===== config.mk =====
export PLATFORM = ihp-sg13g2
export DESIGN_NAME = reg_write_scoreboard
export DESIGN_NICKNAME = d
export VERILOG_FILES = /design/src/rtl/reg_write_scoreboard.sv
export SDC_FILE = /design/constraint.sdc
export NUM_CORES = 1
export LEC_CHECK = 0
export BUFFER_PORTS_ARGS = -buffer_cell sg13g2_buf_4
export CAP_MARGIN = 20
export CORE_ASPECT_RATIO = 1.75
export CORE_MARGIN = 25
export CORE_UTILIZATION = 30
export DETAILED_ROUTE_END_ITERATION = 7
export SYNTH_ARGS = -nofsm -noshare
export SYNTH_HDL_FRONTEND = slang
export SYNTH_SLANG_ARGS = --single-unit

===== constraint.sdc =====
create_clock -name clk -period 7.45 [get_ports clk]
set_clock_uncertainty 0.1 [all_clocks]
set_input_delay 1.49 -clock clk [delete_from_list [all_inputs] [get_ports clk]]
set_output_delay 1.49 -clock clk [all_outputs]
set_load 0.03 [all_outputs]

===== src/rtl/reg_write_scoreboard.sv =====
// ---------------------------------------------------------------------------
// reg_write_scoreboard
//
// Tracks every in-flight GPR write from the moment it leaves ID until WB
// retires it. For the two source operands being decoded in ID, it reports
// whether a write is still in flight and whether that result can already be
// forwarded. If the result cannot be forwarded yet, ID must stall.
//
// Each register r in 1..NREG-1 holds three pieces of state:
//   pend - a write to r is in flight
//   long - the writer is a multi-cycle MDU op. Its result is not
//          forwardable until long_done arrives.
//   cnt  - the number of pipeline advances left before the result becomes
//          forwardable.
// Register 0 is never tracked.
//
// Ports:
//   clk, rst            core clock, asynchronous active-high reset
//   issue_valid/_wr     an instruction leaves ID and writes a GPR
//   issue_dst/_lat/_long destination, advances-to-forwardable, MDU flag
//   pipe_adv            the downstream pipeline advances; 0 freezes countdowns
//   long_done/long_dst  the MDU result has been written back
//   retire_valid/_dst   WB commits a register write
//   flush               squashes every in-flight write
//   id_rs, id_rt        operands queried in ID
//   rs_/rt_pending      the operand has an in-flight writer
//   rs_/rt_stall        the writer exists but is not forwardable yet
//   busy_any            at least one register is pending
// ---------------------------------------------------------------------------
module reg_write_scoreboard #(
  parameter int NREG = 32,
  parameter int CNTW = 2
) (
  input  logic            clk,
  input  logic            rst,
  input  logic            issue_valid,
  input  logic            issue_wr,
  input  logic [4:0]      issue_dst,
  input  logic [CNTW-1:0] issue_lat,
  input  logic            issue_long,
  input  logic            pipe_adv,
  input  logic            long_done,
  input  logic [4:0]      long_dst,
  input  logic            retire_valid,
  input  logic [4:0]      retire_dst,
  input  logic            flush,
  input  logic [4:0]      id_rs,
  input  logic [4:0]      id_rt,
  output logic            rs_pending,
  output logic            rt_pending,
  output logic            rs_stall,
  output logic            rt_stall,
  output logic            busy_any
);

  logic [NREG-1:0] pend_q, pend_d;
  logic [NREG-1:0] long_q, long_d;
  logic [CNTW-1:0] cnt_q [NREG];
  logic [CNTW-1:0] cnt_d [NREG];

  // Next-state logic for every register. Within one register, each step
  // below may overwrite the result of the step before it, so the step
  // written last has the highest priority:
  //   countdown < long_done < retire < issue.
  // Flush sits outside all of this and overrides everything.
  // Because an issue on this edge replaces the decremented value, a newly
  // issued entry is never counted down on the edge that loads it.
  always_comb begin
    pend_d = pend_q;
    long_d = long_q;
    cnt_d  = cnt_q;
    if (flush) begin
      pend_d = '0;
      long_d = '0;
      for (int r = 0; r < NREG; r++) begin
        cnt_d[r] = '0;
      end
    end else begin
      for (int r = 1; r < NREG; r++) begin
        if (pipe_adv && pend_q[r] && (cnt_q[r] != '0)) begin
          cnt_d[r] = cnt_q[r] - CNTW'(1);
        end
        if (long_done && (long_dst == 5'(r))) begin
          long_d[r] = 1'b0;
        end
        if (retire_valid && (retire_dst == 5'(r))) begin
          pend_d[r] = 1'b0;
          long_d[r] = 1'b0;
          cnt_d[r]  = '0;
        end
        if (issue_valid && issue_wr && (issue_dst == 5'(r))) begin
          pend_d[r] = 1'b1;
          long_d[r] = issue_long;
          cnt_d[r]  = issue_lat;
        end
      end
    end
  end

  // State register. Reset is asynchronous, so asserting it clears every
  // entry at once, and the query outputs drop without waiting for a clock
  // edge.
  always_ff @(posedge clk or posedge rst) begin
    if (rst) begin
      pend_q <= '0;
      long_q <= '0;
      for (int r = 0; r < NREG; r++) begin
        cnt_q[r] <= '0;
      end
    end else begin
      pend_q <= pend_d;
      long_q <= long_d;
      for (int r = 0; r < NREG; r++) begin
        cnt_q[r] <= cnt_d[r];
      end
    end
  end

  // Zero-latency queries computed from the current state. The explicit
  // check for register 0 keeps r0 reading as "not pending" no matter what.
  always_comb begin
    rs_pending = pend_q[id_rs] & (id_rs != 5'd0);
    rt_pending = pend_q[id_rt] & (id_rt != 5'd0);
    rs_stall   = rs_pending & ((cnt_q[id_rs] != '0) | long_q[id_rs]);
    rt_stall   = rt_pending & ((cnt_q[id_rt] != '0) | long_q[id_rt]);
    busy_any   = |pend_q;
  end

endmodule


[Word-level counts from Yosys, hierarchy flattened]
Index checks and enable logic that the tools add are counted.
Storage, ports and cells
  bits in registers: 124
  input bits: 36
  output and inout bits: 5
  logic and storage cells: 779
Operators by class
  add/sub/neg operators: 31
  magnitude comparators: 4
  eq/ne operators: 93
  mux-type cells: 265
  bitwise logic cells: 8
  reduce and logical (&&, ||, !) cells: 285
Operators with widths (count)
  $reduce_bool 4->1: 62
  $eq 5x5->1 const B: 48
  $mux 2: 97
  $mux 1: 159
  $logic_and 1x1->1: 156
  $eq 5x4->1 const B: 24
  $reduce_bool 3->1: 31
  $reduce_bool 2->1: 33
  $mux 31: 2
  $mux 62: 1
  $sub 2x1->2 const B: 31
  $eq 5x3->1 const B: 12
  $reduce_or 31->1: 1
  $eq 5x2->1 const B: 6
  $bmux 1 s5: 4
  $bmux 2 s5: 2
  $eq 5x1->1 const B: 3
  $ge 6x6->1 const B: 2
  $lt 5x6->1 const B: 2
  $not 5->6: 2
  $reduce_bool 5->1: 2
  $and 1x1->1: 4
  $or 1x1->1: 2

[Longest topological paths before layout]
Gate-level depths: netlist (run 1).
  depth after elaboration: 7
  depth in mapped cells: 9
  mapped depth without buffers: 6

[Worst setup path before layout (run 1)]
OpenSTA, ideal clock, no wires.
  kind: input to output
  from: input id_rs[0]
  to: output rs_stall
  data arrival time: 2.546 ns
  required time: 5.860 ns
  slack: 3.314 ns
  stages on the path: 7
  buffers on the path: 1
  cells stage by stage: buf_8 > nor2b_2 > a221oi_1 > or3_1 > a21oi_2 > nand3_1 > nor4_1
On the way
  longest elaborated chain between the ends: 7
  elaborated cells on any way between the ends: 13
  classes of those cells: mux: 7; bitwise: 4; reduce/logical: 2
RTL lines
  start: declaration: RTL line 47  | input logic [4:0] id_rs,
  $not 5->6 (not written as such): RTL line 124  | rs_stall = rs_pending & ((cnt_q[id_rs] != '0) | long_q[id_rs]);
  $bmux 2 s5: RTL line 124
  $mux 2 (not written as such) (2 in series): RTL line 124
  $reduce_bool 2->1: RTL line 124
  $or 1x1->1: RTL line 124
  $and 1x1->1 *: RTL line 124
  end: declaration: RTL line 51  | output logic rs_stall,
Mark *: on every way between the ends. The rest lies on a longest branch, timed or not. The select of a mux whose other input is x is not followed.

[Final worst setup path (run 1)]
  from: input id_rs[1]
  to: output rs_stall
The elaborated chain is that of the path after synthesis.

==> flow_summary.ini, run 1 <==
[route]
num_vias = 9086
wirelength_metal2_microns = 22200
postRouteAntennaNets = 0
drt_wl_total_microns = 44800
post-route-drc-count = 0
drt-wirelength-per-cell_microns = 39.2
routed_length_on_metal3_microns = 15400
drtIter0Drc = 1077
drt-pass1-iter-count = 4
route.detailed.vias_per_inst = 7.96
metal4RoutedLength_microns = 7110

[critical_path]
critical_path_class = input pin to primary output
worst-r2r-setup-slack_ps = 6490
reg2reg_to = cnt_q[59]
critical_path.startpoint_type = input pin
rr_worst_depth = 4
crit_path_max_fanout = 8
critical_path.max_stage_delay_ps = 250
r2r-start = pend_q[2]
critical_path_rt_ps = 5860
timing.critical_path.slowest_stage_cell = mux4_1
crit_arrival_ps = 2730
critical_path.cell_chain = buf_4 > buf_1 > buf_1 > inv_1 > mux4_1 > a21oi_1 > nor3_1 > nor4_1 > buf_4
setup.worst_path.end_class = primary output

[place]
placement.cell_area_sq_um = 15500
placedCellCount = 1088
buffers_on_ports = 40
globalplace.congestion = 0.501
dpl.hpwl_microns = 35900

[logic_synthesis]
postSynthNetCount = 1093
syn-mean-instance-area_sq_um = 14.5
warnings_synthesis = 1
mappedNetlistArea_sq_um = 15300
synth.ff_latch_count = 124
synthTopCellsByArea = dfrbpq_1, a21oi_1, o21ai_1, a22oi_1, nand2_1
synth_top_cell_area_share = 0.397
synth_area_leader_cell = dfrbpq_1
yosys_most_used_dff = dfrbpq_1
synth_most_common_cell = dfrbpq_1
seq_area_frac_synth = 0.397
yosys-top-cells-count = dfrbpq_1, a21oi_1, nand2_1
netlist-cell-type-count = 35
post_synth_inst_count = 1057

[global_routing]
grt.metal3_usage = 0.0927
grt_start_max_net_pins = 17
global_routing_s_busiest_layer = Metal2
global_route.usage.metal4 = 0.0242
grt_pass1_vias = 8247
grt_antenna_before_repair = 0
wire_length_of_the_first_global_routing_pass_microns = 65200
grt_util_metal2 = 0.210
grt-ovfl-total = 0
gr-usage-all-layers = 0.0780

[clocking]
cts.hold.buffers_added = 0
cts.htree.levels = 5
clk_pin_slew_ps = 20
cts-root-to-sink-buffers = 3
clk_latency_ps = 290
postCtsSetupBuffers = 0
clock-sinks = 124
tritoncts_clock_tree = built
cts_made_buffers = 49
cts_repair_resize_count = 0
clock_root_buffer = buf_16

[timing]
slew_viol_final = 0
worst_slew_margin_rel = 0.724
setup-tns-final_ps = 0
minimum_hold_slack_ps = 193
worst_pin_slew_ps = 692
final-hold-violation-count = 0
period_share = 0.580
timing.final.setup_violations = 0
max_freq_mhz = 231
max_fanout_violation_count = 1
rsz_0062_raised_after_global_routing = false
time_the_worst_path_needs_with_i_o_delays_and_setup_ps = 4320

[die]
row_count = 78
pin_count = 41
dieHeight_microns = 349
initial_core_utilization = 0.305
die_area_sq_um = 77100
well_tap_count = 0
die_outline_width_microns = 221
core_region_area_sq_um = 50200

[power]
combinationalPowerShare = 0.065
clock_power_share = 0.542
leakagePower_nw = 2140
power_density_nw_per_um2 = 132
max-vdd-ir-drop_mv = 1.55
pwr-share-seq = 0.393
power.switching_fraction = 0.181
internal_mw = 1.92
p_switching_mw = 0.426

[outcome]
outcome = complete, but fails checks
violated_checks = fanout limit

[cells_and_area]
num-nets-final = 1175
syn2layout_area_growth_pct = 16.1
final_cell_area_sq_um = 17800
fillerInstances = 3223
finalNonFillerCells = 1141
drive_above_1_share = 0.110
antenna-diode-count = 0

[job]
max_cap_violations = 0

[min_path]
min_from = long_q[8]
path_type_of_the_worst_min_delay_path = register to register
worstHoldPathCells = 2
worstHoldEndpoint = long_q[8]
==> area by class of cell <==
cell class	instances	area (sq um)	area share
multi-input combinational	789	8000	0.450
sequential	124	6070	0.341
clock buffer	49	2220	0.125
timing repair buffer	122	1180	0.0661
inverter	53	290	0.0163
clock inverter	4	21.8	0.00122
==> stage by stage <==
step | setup slack [ps] | util | power [mW]
floorplan | 3310 | - | 1.03
global placement | 3140 | 0.309 | 1.08
detailed placement | 3150 | 0.309 | 1.08
CTS | 3140 | 0.354 | 2.34
global route | 3020 | 0.354 | 2.39
finish | 3130 | 0.354 | 2.35
==> kinds of logic after synthesis <==
group,synth area share
AND/OR/NAND/NOR,0.246
multiplexers,0.0475
AO/OA/AOI/OAI,0.228
flip-flops,0.397
buffers and inverters,0.0812
==> worst max path at each step <==
stage                     to  slack, ps  depth (start not counted)     start
finish              rs_stall       3130                          9  id_rs[1]
floorplan           rs_stall       3310                          7  id_rs[0]
CTS                 rs_stall       3140                          9  id_rs[1]
global placement    rt_stall       3140                         10  id_rt[1]
global route        rs_stall       3020                          9  id_rs[1]
detailed placement  rs_stall       3150                          9  id_rs[1]
==> cell usage in the layout, fill, tap and decap left out <==
cell and n:
nand3_1 54, nand2b_2 3, buf_16 49, nor4_1 27, inv_1 56, nor2b_2 4, and4_1 1, dfrbpq_1 124
o21ai_1 97, a221oi_1 33, and3_1 2, nor3_1 33, nor2_1 53, or2_1 11, a21oi_2 1, nor2_2 19
buf_4 40, nand3b_1 1, a21o_1 27, and2_1 42, mux4_1 11, buf_1 82, nor4_2 2, inv_2 1
nand2b_1 27, mux2_1 17, a21oi_1 103, nand2_1 103, a22oi_1 78, nor2b_1 18, nand4_1 5, nand2_2 4
or3_1 10, nor3_2 3
==> state kept, by name, summed over array words and instances, names as in the netlist <==
register / cells
cnt_q: 62
long_q: 31
pend_q: 31
==> power by group through the flow <==
stage | logic [mW] | clock network, mW | registers, mW
3_5_place_dp | 0.150 | 0 | 0.929
6_report | 0.152 | 1.27 | 0.924
2_1_floorplan | 0.103 | 0 | 0.930
5_1_grt | 0.166 | 1.30 | 0.925
3_3_place_gp | 0.149 | 0 | 0.929
4_1_cts | 0.151 | 1.27 | 0.923
==> worst max-delay path: cells and delay by family <==
family / cells / cell delay (ps)
AO/OA/AOI/OAI: 1 / 80
multiplexers: 1 / 250
AND/OR/NAND/NOR: 2 / 210
buffers and inverters: 5 / 710
==> per-layer routing <==
layer / vias up / share of wire
Metal5: - / 0.0015
Metal4: 12 / 0.16
Metal3: 675 / 0.34
Metal2: 4320 / 0.50
Metal1: 4079 / -
Power figures use the tool's default switching activity.
==> run 2: changes to the inputs <==
Settings changed: ABC_AREA set to 1.
Clock period 7.45 ns to 3.6 ns, I/O delays scaled along.
==> run 2 against run 1 <==
Compared with the run above: critical endpoint unchanged; the run still ends with fanout limit unresolved; first-iteration DRC count fell by 26%; via count increased by 7.8%; worst setup slack worse by 2300 ps; core utilization decreased by 0.34 points; largest cell class unchanged; critical path depth increased by 4; hold slack lost 0.80 ps; synthesized cell count rose by 25%; highest routed layer unchanged; register-to-register slack got worse by 3900 ps.
==> flow_summary.ini, run 2 <==
[die]
core_region_area_sq_um = 54100
dieHeight_microns = 360
initial_core_utilization = 0.305
die_area_sq_um = 81800
die_outline_width_microns = 227
pin_count = 41
well_tap_count = 0
row_count = 81

[cells_and_area]
mostFrequentLayoutCells = nand2_1, nor2_1, inv_1
syn2layout_area_growth_pct = 15.1
largest-register = cnt_q
drive_above_1_share = 0.149
most_common_library_cell_in_the_layout_ignoring_fill_and_taps = nand2_1
fillerInstances = 3574
antenna-diode-count = 0
largest_register_ffs = 62
num-nets-final = 1464
layout_top_registers = cnt_q (62), long_q (31), pend_q (31)

[critical_path]
critical_path.max_stage_delay_ps = 240
critical_path_rt_ps = 2780
worst-r2r-setup-slack_ps = 2560
critical_path.cell_chain = buf_4 > inv_8 > nor2_1 > buf_1 > nand3_1 > nand3_1 > nor2_1 > nor2_1 > nand2_1 > nand2_2 > nand2_2 > nor2_2 > buf_4
reg2reg_to = cnt_q[17]
critical_path.startpoint_type = input pin
crit_path_max_fanout = 8
endpoint = rs_stall
crit_arrival_ps = 1960
timing.critical_path.slowest_stage_cell = buf_1
cp_common_cell = nor2_1
setup.worst_path.end_class = primary output
rr_worst_depth = 5
critPathLaunch = id_rs[1]
critical_path_class = input pin to primary output
r2r-start = cnt_q[16]

[logic_synthesis]
synth_most_common_cell = nand2_1
yosys-top-cells-count = nand2_1, nor2_1, inv_1
synthTopCellsByArea = dfrbpq_1, nand2_1, nor2_1, o21ai_1, a21oi_1
yosys.area_share.simple = 0.341
post_synth_inst_count = 1319
xor_xnor_share_of_the_synthesized_area = 0.00705
compound_gate_fraction_of_synth_area = 0.167
yosys_most_used_dff = dfrbpq_1
seq_area_frac_synth = 0.369
synth.ff_latch_count = 124
synth.mux.area_fraction = 0
synth_top_cell_area_share = 0.369
postSynthNetCount = 1355
synth_comb_area_leader = simple AND/OR/NAND/NOR gates
syn-mean-instance-area_sq_um = 12.5
mappedNetlistArea_sq_um = 16500
netlist-cell-type-count = 33
warnings_synthesis = 1
synth_area_leader_cell = dfrbpq_1

[clocking]
cts.htree.levels = 5
cts-root-to-sink-buffers = 3
clock_root_buffer = buf_16
clock-sinks = 124
postCtsSetupBuffers = 0
cts_made_buffers = 49
tritoncts_clock_tree = built
cts_repair_resize_count = 0
clk_latency_ps = 290
cts.hold.buffers_added = 0
clk_pin_slew_ps = 20

[route]
wirelength_metal2_microns = 22500
routed_length_on_metal3_microns = 17100
num_vias = 9798
drt-pass1-iter-count = 5
route.detailed.vias_per_inst = 6.85
post-route-drc-count = 0
postRouteAntennaNets = 0
metal4RoutedLength_microns = 7370
drt_wl_total_microns = 46900
drtIter0Drc = 801
drt-wirelength-per-cell_microns = 32.8
top_layer = Metal5

[power]
max-vdd-ir-drop_mv = 5.36
power_density_nw_per_um2 = 271
leakagePower_nw = 2300

[timing]
setup-tns-final_ps = 0
worst_slew_margin_rel = 0.817
timing.final.setup_violations = 0
max_freq_mhz = 360
max_fanout_violation_count = 1
period_share = 0.771
minimum_hold_slack_ps = 192
slew_viol_final = 0
worst_pin_slew_ps = 459
rsz_0062_raised_after_global_routing = false
final-hold-violation-count = 0
time_the_worst_path_needs_with_i_o_delays_and_setup_ps = 2780
layout_setup_ws_ps = 824

[place]
dpl.hpwl_microns = 39000
detailedPlace.worstSlack_ps = 826
buffers_on_ports = 40
globalplace.congestion = 0.579

[global_routing]
grt_pass1_vias = 9024
grt_antenna_before_repair = 0
grt-ovfl-total = 0
grt_start_max_net_pins = 17
gr-usage-all-layers = 0.0758
wire_length_of_the_first_global_routing_pass_microns = 68100

[job]
max_cap_violations = 0

[outcome]
outcome = complete, but fails checks
violated_checks = fanout limit

[min_path]
path_type_of_the_worst_min_delay_path = register to register
==> run 2: cell types whose count changed after synthesis, sizes merged, moves of 25 or more <==
cell / previous run / this run
nor4: 29 / 4
inv: 53 / 178
a221oi: 33 / 3
nor2: 72 / 227
nand2: 107 / 265
nand3: 54 / 93
buf: 91 / 51
and2: 42 / 7
==> run 2: cell families after synthesis <==
family,Yosys count
AO/OA/AOI/OAI,284
XOR/XNOR,8
buffers and inverters,229
flip-flops,124
AND/OR/NAND/NOR,674
==> run 2: worst min path at each step <==
stage	cells after the start	from	slack, ps	endpoint
2_1_floorplan	2	long_q[20]	170	long_q[20]
3_3_place_gp	2	long_q[6]	180	long_q[6]
3_5_place_dp	2	long_q[6]	180	long_q[6]
4_1_cts	2	long_q[6]	190	long_q[6]
5_1_grt	2	long_q[11]	200	long_q[11]
6_report	2	long_q[9]	190	long_q[9]
==> run 2: layout make-up <==
type                            count  area, sq um  area share
Timing Repair Buffer              109         1080      0.0570
Inverter                          178         1080      0.0570
Sequential cell                   124         6070       0.320
Clock buffer                       49         2220       0.117
Multi-Input combinational cell    966         8480       0.447
Clock inverter                      4         21.8     0.00115
==> run 2: through the flow <==
stage | cells | utilization | cell area, sq um | total power [mW]
after floorplan | 1319 | - | 16500 | 2.36
after global routing | 1430 | 0.351 | 19000 | 5.27
final | 1430 | 0.351 | 19000 | 5.13
after global placement | 1377 | 0.309 | 16700 | 2.50
after CTS | 1430 | 0.351 | 19000 | 5.13
after detailed placement | 1377 | 0.309 | 16700 | 2.51
==> run 2: critical path, delay by kind of cell <==
family / cells / cell delay [ps]
AND/OR/NAND/NOR: 9 / 730
buffers and inverters: 4 / 490
==> run 2: power breakdown <==
part	total, mW	internal [mW]	switching, mW
combinational	0.483	0.158	0.326
clock	2.63	1.97	0.660
sequential	2.02	1.97	0.0526
total	5.13	4.09	1.04
==> run 2: layer usage <==
layer | vias up | track usage
Metal5 | - | 0
Metal4 | 4 | 0.0225
Metal3 | 633 | 0.0971
Metal2 | 4555 | 0.195
Metal1 | 4606 | -
